--- src/rtl/uart_tx_fifo.sv ---
// ---------------------------------------------------------------------------
// uart_tx_fifo
//   Buffered 8N1 UART transmitter. Bytes pushed on wr_en are held in a
//   circular FIFO and sent LSB-first on tx with one start bit (0) and one
//   stop bit (1). Successive frames run back-to-back with no idle gap.
//
// Parameters
//   CLK_FREQ            system clock in Hz
//   BAUD_RATE           line rate; BAUD_TICKS = CLK_FREQ/BAUD_RATE (>= 1)
//   FIFO_DEPTH_BITWIDTH FIFO holds 2^N bytes
//
// Ports
//   clk       in   system clock, rising edge
//   rst       in   asynchronous reset, active-high
//   wr_en     in   push wr_data this cycle (accepted only if full == 0)
//   wr_data   in   byte to transmit
//   full      out  FIFO holds 2^N bytes; writes are dropped
//   overflow  out  sticky: a write arrived while full; cleared only by rst
//   busy      out  FIFO non-empty or frame in progress
//   count     out  bytes queued (excluding the one in the shifter)
//   tx        out  serial line, idle high
// ---------------------------------------------------------------------------
module uart_tx_fifo #(
    parameter int CLK_FREQ            = 20_250_000,
    parameter int BAUD_RATE           = 9600,
    parameter int FIFO_DEPTH_BITWIDTH = 3
) (
    input  logic                         clk,
    input  logic                         rst,
    input  logic                         wr_en,
    input  logic [7:0]                   wr_data,
    output logic                         full,
    output logic                         overflow,
    output logic                         busy,
    output logic [FIFO_DEPTH_BITWIDTH:0] count,
    output logic                         tx
);

    localparam int N          = FIFO_DEPTH_BITWIDTH;
    localparam int DEPTH      = 1 << N;
    localparam int BAUD_TICKS = CLK_FREQ / BAUD_RATE;
    // One-bit counter even when BAUD_TICKS == 1; it then simply stays at 0
    // and every cycle is a bit end.
    localparam int BAUD_W     = (BAUD_TICKS > 1) ? $clog2(BAUD_TICKS) : 1;

    localparam logic [BAUD_W-1:0] BAUD_LAST = BAUD_W'(BAUD_TICKS - 1);
    localparam logic [N:0]        DEPTH_CNT = (N+1)'(DEPTH);

    typedef enum logic [1:0] {
        IDLE  = 2'd0,
        START = 2'd1,
        DATA  = 2'd2,
        STOP  = 2'd3
    } state_t;

    // ---------------------------------------------------------------
    // Storage and registers
    // ---------------------------------------------------------------
    logic [7:0]        mem [DEPTH];

    state_t            state_reg,    state_next;
    logic [BAUD_W-1:0] baud_reg,     baud_next;
    logic [2:0]        bit_reg,      bit_next;
    logic [7:0]        shift_reg,    shift_next;
    logic              tx_reg,       tx_next;
    logic [N-1:0]      wr_ptr_reg,   wr_ptr_next;
    logic [N-1:0]      rd_ptr_reg,   rd_ptr_next;
    logic [N:0]        count_reg,    count_next;
    logic              full_reg,     full_next;
    logic              overflow_reg, overflow_next;
    logic              busy_reg,     busy_next;

    logic              push;
    logic              pop;
    logic              bit_end;
    logic              queued;

    // Fullness is judged on the registered (pre-edge) value, so a pop in
    // the same cycle never rescues a write that arrives while full.
    assign push    = wr_en && !full_reg;
    assign bit_end = (baud_reg == BAUD_LAST);
    assign queued  = (count_reg != '0);

    // ---------------------------------------------------------------
    // FIFO write port (no reset: plain RAM contents)
    // ---------------------------------------------------------------
    always_ff @(posedge clk) begin
        if (push) begin
            mem[wr_ptr_reg] <= wr_data;
        end
    end

    // ---------------------------------------------------------------
    // State register
    // ---------------------------------------------------------------
    always_ff @(posedge clk or posedge rst) begin
        if (rst) begin
            state_reg    <= IDLE;
            baud_reg     <= '0;
            bit_reg      <= '0;
            shift_reg    <= '0;
            tx_reg       <= 1'b1;
            wr_ptr_reg   <= '0;
            rd_ptr_reg   <= '0;
            count_reg    <= '0;
            full_reg     <= 1'b0;
            overflow_reg <= 1'b0;
            busy_reg     <= 1'b0;
        end else begin
            state_reg    <= state_next;
            baud_reg     <= baud_next;
            bit_reg      <= bit_next;
            shift_reg    <= shift_next;
            tx_reg       <= tx_next;
            wr_ptr_reg   <= wr_ptr_next;
            rd_ptr_reg   <= rd_ptr_next;
            count_reg    <= count_next;
            full_reg     <= full_next;
            overflow_reg <= overflow_next;
            busy_reg     <= busy_next;
        end
    end

    // ---------------------------------------------------------------
    // Transmit FSM: next state, line value, shifter, baud timing
    // ---------------------------------------------------------------
    always_comb begin
        state_next = state_reg;
        baud_next  = baud_reg;
        bit_next   = bit_reg;
        shift_next = shift_reg;
        tx_next    = tx_reg;
        pop        = 1'b0;

        unique case (state_reg)
            IDLE: begin
                tx_next   = 1'b1;
                baud_next = '0;
                if (queued) begin
                    pop        = 1'b1;
                    shift_next = mem[rd_ptr_reg];
                    tx_next    = 1'b0;
                    state_next = START;
                end
            end

            START: begin
                if (bit_end) begin
                    baud_next  = '0;
                    tx_next    = shift_reg[0];
                    bit_next   = '0;
                    state_next = DATA;
                end else begin
                    baud_next = baud_reg + 1'b1;
                end
            end

            DATA: begin
                if (bit_end) begin
                    baud_next = '0;
                    if (bit_reg == 3'd7) begin
                        tx_next    = 1'b1;
                        state_next = STOP;
                    end else begin
                        // The bit being put on the line is the one that
                        // becomes shift_reg[0] after this shift.
                        shift_next = shift_reg >> 1;
                        tx_next    = shift_reg[1];
                        bit_next   = bit_reg + 1'b1;
                    end
                end else begin
                    baud_next = baud_reg + 1'b1;
                end
            end

            STOP: begin
                if (bit_end) begin
                    baud_next = '0;
                    if (queued) begin
                        // Chain directly into the next start bit.
                        pop        = 1'b1;
                        shift_next = mem[rd_ptr_reg];
                        tx_next    = 1'b0;
                        state_next = START;
                    end else begin
                        tx_next    = 1'b1;
                        state_next = IDLE;
                    end
                end else begin
                    baud_next = baud_reg + 1'b1;
                end
            end

            default: begin
                state_next = IDLE;
                tx_next    = 1'b1;
                baud_next  = '0;
            end
        endcase
    end

    // ---------------------------------------------------------------
    // FIFO bookkeeping and registered status outputs
    // ---------------------------------------------------------------
    always_comb begin
        wr_ptr_next   = wr_ptr_reg;
        rd_ptr_next   = rd_ptr_reg;
        count_next    = count_reg;
        overflow_next = overflow_reg | (wr_en & full_reg);

        if (push) begin
            wr_ptr_next = wr_ptr_reg + 1'b1;
        end
        if (pop) begin
            rd_ptr_next = rd_ptr_reg + 1'b1;
        end

        unique case ({push, pop})
            2'b10:   count_next = count_reg + 1'b1;
            2'b01:   count_next = count_reg - 1'b1;
            default: count_next = count_reg;
        endcase

        // Status flags are computed from next-state values so that the
        // registered outputs agree with count/state in the same cycle.
        full_next = (count_next == DEPTH_CNT);
        busy_next = (count_next != '0) || (state_next != IDLE);
    end

    assign tx       = tx_reg;
    assign full     = full_reg;
    assign overflow = overflow_reg;
    assign busy     = busy_reg;
    assign count    = count_reg;

endmodule

--- config.mk ---
export PLATFORM = asap7
export DESIGN_NAME = uart_tx_fifo
export DESIGN_NICKNAME = d
export VERILOG_FILES = /design/src/rtl/uart_tx_fifo.sv
export SDC_FILE = /design/constraint.sdc
export NUM_CORES = 1
export LEC_CHECK = 0
export BUFFER_PORTS_ARGS = -buffer_cell BUFx2_ASAP7_75t_R
export CAP_MARGIN = 15
export CORE_MARGIN = 0.75
export CORE_UTILIZATION = 35
export CORNER = TC
export DETAILED_ROUTE_END_ITERATION = 10
export SLEW_MARGIN = 5
export SYNTH_ARGS = -nofsm -noshare
export SYNTH_HDL_FRONTEND = slang
export SYNTH_SLANG_ARGS = --single-unit
--- constraint.sdc ---
# times in ps, capacitances in fF
create_clock -name clk -period 590 [get_ports clk]
set_input_delay 29.5 -clock clk [delete_from_list [all_inputs] [get_ports clk]]
set_output_delay 29.5 -clock clk [all_outputs]
set_load 5 [all_outputs]
Word level (Yosys, flattened, before mapping)
Memories as Yosys holds them, arrays and structs flattened.
Index checks and enable logic that the tools add are counted.
{"block": "word_totals", "reg_bits": 39, "ramBits": 64, "in_bits": 11, "out_inout_bits": 8, "wordCells": 75, "n_memories": 1}
{"name": "mem", "depth": 8, "word_bits": 8, "rd": 1, "rd_ports_with_merged_regs": 0, "wr": 1, "line_no": "59", "text": "logic [7:0] mem [DEPTH];"}
{"block": "classes", "addsub": 6, "n_eq_ne": 12, "n_mux": 30, "bitwise": 2, "n_reduce_logical": 13}
{"cell": "$mux W8", "count": 4}
{"cell": "$pmux W12 S2", "count": 1}
{"cell": "$pmux W8 S3", "count": 1}
{"cell": "$add A12 B1 Y12 const B", "count": 1}
{"cell": "$eq A12 B12 Y1 const B", "count": 1}
{"cell": "$mux W12", "count": 1}
{"cell": "$mux W1", "count": 10}
{"cell": "$mux W2", "count": 5}
{"cell": "$add A3 B1 Y3 const B", "count": 3}
{"cell": "$mux W3", "count": 3}
{"cell": "$ne A2 B2 Y1 const B", "count": 4}
{"cell": "$pmux W2 S4", "count": 1}
{"cell": "$pmux W4 S2", "count": 1}
{"cell": "$reduce_and A4 Y1", "count": 2}
{"cell": "$reduce_bool A4 Y1", "count": 2}
{"cell": "$eq A2 B2 Y1 const B", "count": 3}
{"cell": "$pmux W3 S2", "count": 1}
{"cell": "$add A4 B1 Y4 const B", "count": 1}
{"cell": "$eq A2 B1 Y1 const B", "count": 2}
{"cell": "$eq A4 B4 Y1 const B", "count": 1}
{"cell": "$pmux W1 S4", "count": 1}
{"cell": "$reduce_bool A2 Y1", "count": 2}
{"cell": "$sub A4 B1 Y4 const B", "count": 1}
{"cell": "$eq A3 B3 Y1 const B", "count": 1}
{"cell": "other kinds (10)", "count": 10}

Logic depth before layout (Yosys ltp)
Gate-level depths: netlist of run 1.
{"block": "depth", "depth_word": 8, "mapped_depth": 12, "mapped_depth_nobuf": 11}

Worst setup path before layout of run 1
OpenSTA, ideal clock, no wires.
{"block": "synth_timing", "path_kind": "register -> register", "startpoint": "register count_reg[0], in the netlist count[0]", "endpoint": "register count_reg[2], in the netlist count[2]", "setup_time_ps": 18.7, "arrival_time_ps": 415.2, "required_ps": 571.3, "slack_ps": 156.1, "path_stages_with_launch": 13, "path_buffers": 1, "synth_period_minus_slack_ps": 433.9, "cell_sequence": "DFFASRHQNx1 -> AND4x1 -> BUFx2 -> OR2x2 -> OR3x1 -> AO21x1 -> FAx1 -> AND4x1 -> INVx1 -> OA21x2 -> OA211x2 -> AND2x2 -> INVx1"}
{"block": "synth_via", "elab_chain_cells": 6, "word_cells_on_any_way": 9, "classes_between": "2 x add/sub; 2 x eq/ne; 4 x mux; 1 x reduce/logical"}
{"item": "start: declaration", "line_no": "68", "text": "logic [N:0] count_reg, count_next;"}
{"item": "start signal: assignment", "line_no": "117", "text": "count_reg <= count_next;"}
{"item": "$reduce_bool A4 Y1", "line_no": "82", "text": "assign queued = (count_reg != '0);"}
{"item": "$mux W1", "line_no": "139, 179"}
{"item": "$mux W1", "line_no": "177", "text": "if (bit_end) begin"}
{"item": "$pmux W1 S2", "line_no": "135", "text": "unique case (state_reg)"}
{"item": "$eq A2 B1 Y1 or $eq A2 B2 Y1 (tied branches)", "line_no": "218", "text": "unique case ({push, pop})"}
{"item": "$pmux W4 S2 *", "line_no": "218"}
{"item": "named net count_next[2]", "line_no": "68"}
The timed path passes the listed nets; every way through them passes the cells marked *.
A chain may end at the register's enable or synchronous reset.

Final worst setup path of run 1
{"block": "layout_timing", "startpoint": "register count_reg[0], in the netlist count[0]", "endpoint": "register full_reg, in the netlist full"}
{"block": "layout_via", "elab_chain_cells": 7, "word_cells_on_any_way": 10, "classes_between": "2 x add/sub; 3 x eq/ne; 4 x mux; 1 x reduce/logical"}
{"item": "$reduce_bool A4 Y1", "line_no": "82"}
{"item": "$mux W1", "line_no": "139, 179"}
{"item": "$mux W1", "line_no": "177"}
{"item": "$pmux W1 S2", "line_no": "135"}
{"item": "$eq A2 B1 Y1 or $eq A2 B2 Y1 (tied branches)", "line_no": "218"}
{"item": "$pmux W4 S2 *", "line_no": "218"}
{"item": "$eq A4 B4 Y1 *", "line_no": "226", "text": "full_next = (count_next == DEPTH_CNT);"}
{"item": "named net full_next", "line_no": "69", "text": "logic full_reg, full_next;"}
{"item": "end signal: assignment", "line_no": "118", "text": "full_reg <= full_next;"}
{"item": "end: declaration", "line_no": "69"}
Marks and branches as above.

==> results of run 1 <==
==> path summary, 6_finish.rpt <==
kind                                end  cells after the start
min in group asynchronous  shift_reg[4]                      3
max reg2reg                        full                     10
min reg2reg                  bit_reg[2]                      1
max                                full                     10
min                           mem[2][1]                      3
max in group asynchronous      count[0]                      4
==> metrics by stage <==
step	worst slack, ps	power (uW)	instance area [sq um]	instances
global placement	143	669	79.8	718
global route	111	843	83.4	745
floorplan	156	646	77.8	625
CTS	131	816	83.4	745
finish	130	813	83.4	745
detailed placement	133	673	79.8	718
==> cells by family (layout without fill, tap and decap cells) <==
group	after synthesis	after routing	synth area share (%)
AOI/OAI and AO/OA	141	141	19.1
xor gates and xnor gates	10	10	2.12
adders and majority gates	1	1	0.268
DFF	103	103	43.9
and+or+nand+nor	230	230	27.2
buffers and inverters	101	113	7.39
other	1	39	0.0574
==> power by group <==
part,total [uW],switching [uW],internal (uW)
clock,146,76.3,69.4
sequential,381,62.8,319
combinational,286,127,158
==> cell usage in the layout (no fill, tap or decap), types with 2 or more instances in the layout <==
cell type,synthesis,routed
OR2x2,9,9
OA21x2,36,36
OR4x1,5,5
BUFx4,0,9
BUFx2,33,29
XNOR2x2,8,8
AND3x1,24,24
AND4x1,10,10
AND5x1,2,2
AND2x2,14,14
OR3x1,28,28
NAND2x1,84,84
AO32x1,2,2
OA211x2,36,36
INVx1,65,65
DFFASRHQNx1,39,39
BUFx3,1,3
AO21x1,56,56
BUFx24,0,2
OAI21x1,5,5
DFFHQNx1,64,64
NOR2x1,46,46
OR5x1,6,6
TIEHIx1,1,39
INVx5,0,2
==> final cells by class <==
class / instances / area share (%)
multi-input combinational: 382 / 44.5
sequential: 103 / 40.1
tap: 108 / 3.78
inverter: 65 / 3.41
timing repair buffer: 32 / 2.85
clock buffer: 12 / 2.29
tie: 39 / 2.05
clock inverter: 4 / 1.05
==> worst register-to-register path: stages (launching register included) <==
cell,delay (ps)
DFFASRHQNx1,84
AND4x1,61
OR2x2,39
OR3x1,34
AO21x1,30
FAx1,39
OR3x1,41
OR4x1,41
AND2x2,26
NAND3x1,17
AND4x1,33
==> per-layer routing <==
layer  routed length (microns)  vias up
M1                           -     2004
M2                         592     2800
M3                         701      187
M4                          78       26
M5                          32        0
M6                           0        0
M7                           0        -
==> results.toml, run 1 <==
[floorplanning]
die_h_microns = 16.3
row_count = 54
initial_utilization_pct = 35.4
die_w_microns = 16.3
dieArea_sq_um = 264
pin_count = 19
placeableCoreArea_sq_um = 215

[drt]
viasPerCell = 6.73
drtIter0Drc = 65
vias = 5017
wl_per_cell_microns = 1.88
drc = 0
drt-total-wl_microns = 1400
ant_nets = 0
drtPass1Iterations = 3

[timing]
fin_tns_setup_ps = 0
holdWs_ps = 4.62
rsz0062_at_grt = "false"
final.min_clock_period_ps = 460
hold_viol_final = 0
fmax_ghz = 2.17
tightest_slew_ps = 172
setup_viol = 0
drv_slew = 0
max_slew_margin_pct = 46.1
period_share_pct = 78.0
fin_skew_ps = 5.31

[global_routing]
grtUsagem3_pct = 13.7
grtUsagem2_pct = 15.6
grt_pass1_wl_microns = 2270
track_usage_pct = 6.70
use_m4_pct = 1.51
grt_max_degree = 55
grt_pass1_vias = 4705
overflow = 0
top_usage_layer = "M2"

[cts]
cts_buffer_depth = 2
cts_buffers = 9
cts_setup_buffers = 0
cts.hold.buffers_added = 11
cts.sinks = 103
cts-root-buf = "BUFx4"
clock_latency_ps = 70
ctsHtreeMaxLevel = 3
cts_resized = 0
path_clk_slew_ps = 33
cts_tree = "built"

[yosys]
yosys-top-cells-area = "DFFHQNx1, DFFASRHQNx1, NAND2x1, AO21x1, OA211x2"
synthArstFlopShare_pct = 37.9
synth_cells = 587
yosysSeqAreaShare_pct = 43.9
yosysTopAreaCellShare_pct = 24.5
synth.most_common_cell = "NAND2x1"
synth-main-ff-cell = "DFFHQNx1"
synthTopCellsByCount = "NAND2x1, INVx1, DFFHQNx1"
ys_types = 34
syn_area_sq_um = 76.2
synth-seq-cells = 103
yosys.area.top_type = "DFFHQNx1"
syn_area_per_cell_sq_um = 0.130
synth_warnings = 1

[place]
portBuffers = 18
gp_congestion = 0.524
dp_hpwl_microns = 937

[critical_path]
crit_family = "simple AND/OR/NAND/NOR gates"
cp_slowest_cell = "DFFASRHQNx1"
end_kind = "flip-flop"
crit_buf_inv = 0
reg2reg_from = "count[0]"
cp.required_ps = 641
critPathArrivalTime_ps = 511
cp_max_fo = 7
critPathMaxStageDelay_ps = 84
startpoint = "count[0]"
cp_cell_sequence = "AND4x1 -> OR2x2 -> OR3x1 -> AO21x1 -> FAx1 -> OR3x1 -> OR4x1 -> AND2x2 -> NAND3x1 -> AND4x1"
rrSetupSlack_ps = 130
cp-start-kind = "flip-flop"
worst-setup-path-type = "flip-flop to flip-flop"

[layout]
multi_input_area_sq_um = 37.1
largest_register_ffs = 64
drive_gt1_share_pct = 24.2
final_nets = 644
finish.utilization_pct = 38.8
insertedDiodeCount = 0
area_delta_synth_final_pct = 9.44
nFillCells = 1002
seqCellArea_sq_um = 33.4

[power_and_ir_drop]
p_leak_uw = 0.0656
ir_drop_v = 0.00197
powerDensity_nw_per_um2 = 9750

[job]
cap_violations = 0

[worst_hold_path]
min_path_type = "primary input to flip-flop"
holdCritStartpoint = "wr_data[1]"

[run_status]
status = "finished clean"
No activity file was read; power rests on OpenSTA's default activity.
==> run 2, diff against run 1 <==
==> constraint.sdc (replaced) <==
# times in ps, capacitances in fF
create_clock -name clk -period 470 [get_ports clk]
set_input_delay 23.5 -clock clk [delete_from_list [all_inputs] [get_ports clk]]
set_output_delay 23.5 -clock clk [all_outputs]
set_load 5 [all_outputs]
==> results.toml, run 2 (synthesized netlist as in run 1, its figures left out) <==
[global_routing]
use_m4_pct = 1.40
top_usage_layer = "M2"
overflow = 0
grt_pass1_vias = 4669
grtUsagem3_pct = 13.4
grt_max_degree = 55
track_usage_pct = 6.60
grt_pass1_wl_microns = 2250
grtUsagem2_pct = 15.7

[timing]
final.min_clock_period_ps = 447
period_share_pct = 95.1
max_slew_margin_pct = 39.1
tightest_slew_ps = 195
fin_skew_ps = 7.53
rsz0062_at_grt = "false"
drv_slew = 0
hold_viol_final = 0
fmax_ghz = 2.24
fin_tns_setup_ps = 0
setup_viol = 0

[layout]
stdcell_count = 757
layout_common_cells = "NAND2x1, INVx1, DFFHQNx1"
area_delta_synth_final_pct = 9.47
drive_gt1_share_pct = 25.6
largest_register_ffs = 64
finish.utilization_pct = 38.8
insertedDiodeCount = 0
final_nets = 656
layout.cells.most_common = "NAND2x1"

[job]
cap_violations = 0

[critical_path]
cp.required_ps = 528
reg2reg_from = "baud_reg[8]"
critPathArrivalTime_ps = 505
end_kind = "flip-flop"
cp-start-kind = "flip-flop"
rrSetupSlack_ps = 23
critPathMaxStageDelay_ps = 80
cp_slowest_cell = "DFFASRHQNx1"
critical_path.most_common_cell = "INVx1"
worst-setup-path-type = "flip-flop to flip-flop"
r2r-end = "count[2]"
cp_max_fo = 6
ff2ff_path_depth = 11
cp_cell_sequence = "NAND2x1 -> OR5x1 -> OR3x1 -> AO21x1 -> FAx1 -> AND4x1 -> INVx1 -> OA21x2 -> OA211x2 -> AND2x2 -> INVx1"

[run_status]
status = "finished clean"

[floorplanning]
pin_count = 19
die_w_microns = 16.3
placeableCoreArea_sq_um = 215
die_h_microns = 16.3
row_count = 54
dieArea_sq_um = 264
initial_utilization_pct = 35.4

[drt]
vias = 5042
drt-total-wl_microns = 1380
wl_per_cell_microns = 1.82
drc = 0
viasPerCell = 6.66
ant_nets = 0
drtIter0Drc = 83
drtPass1Iterations = 2

[power_and_ir_drop]
p_leak_uw = 0.0660
ir_drop_v = 0.00242
powerDensity_nw_per_um2 = 11800

[place]
portBuffers = 18
gp_congestion = 0.525
dp_hpwl_microns = 926
dp.cells = 725

[cts]
path_clk_slew_ps = 34
cts.sinks = 103
cts_buffer_depth = 2
cts_buffers = 9
cts-root-buf = "BUFx4"
ctsHtreeMaxLevel = 3
cts_tree = "built"
clock_latency_ps = 70

[worst_hold_path]
holdPathStages = 3
min_path_type = "primary input to flip-flop"
holdCritStartpoint = "wr_data[3]"
whs_endpoint = "mem[2][3]"
## run 2: cell count changes in the layout (fill, tap and decap cells not counted)
cell          delta
BUFx3            +7
CKINVDCx5p33     -1
BUFx2            +6
INVx6            +1
BUFx24           -2
INVx2            +1
## run 2: how the worst max path moves through the flow
stage / startpoint / endpoint / slack [ps] / cells after the start
2_1_floorplan: count[0] / count[2] / 36 / 12
6_report: baud_reg[8] / count[2] / 23 / 11
3_3_place_gp: baud_reg[8] / count[2] / 35 / 11
5_1_grt: baud_reg[8] / count[2] / 8 / 11
4_1_cts: baud_reg[8] / count[2] / 25 / 11
3_5_place_dp: baud_reg[8] / full / 26 / 10
## run 2: where the power goes
group,total [uW],switching (uW),internal [uW]
Clock,140,92.5,47.6
Combinational,363,162,202
Sequential,476,76.4,400
## run 2: per-layer routing
layer | wire (microns) | part of all wire [%]
M7 | 0 | 0
M6 | 0 | 0
M5 | 22 | 1.6
M4 | 75 | 5.5
M3 | 692 | 50
M2 | 587 | 43
## run 2: layout make-up
cell class                 count  area [sq um]
multi-input combinational    382          37.1
clock buffer                  11          1.11
sequential                   103          33.4
tie                           39          1.71
clock inverter                 5         0.729
inverter                      65          2.84
timing repair buffer          44          3.35
tap                          108          3.15
fill                        1042           132
## run 2: critical path: cells and delay by family (launching register included)
kind | cells | cell delay (ps)
and+or+nand+nor | 5 | 194
AOI/OAI and AO/OA | 3 | 90
DFF | 1 | 80
adders and majority gates | 1 | 50
buffers and inverters | 2 | 19
## run 2: timing repair
item | CTS | global route
resized for setup | 0 | 0
setup buffers | 0 | 0
hold buffers | 13 | 3
hold endpoints to repair | 81 | 7
## run 2: metrics by stage
stage	setup slack, ps	hold slack [ps]	total power (uW)	cell area (sq um)
2_1_floorplan	36.1	30.7	810	77.8
3_3_place_gp	35.3	53.9	843	80.4
3_5_place_dp	26.4	54.5	848	80.4
4_1_cts	25.0	0.121	984	83.2
5_1_grt	8.21	0.143	1020	83.4
6_report	23.1	1.59	980	83.4
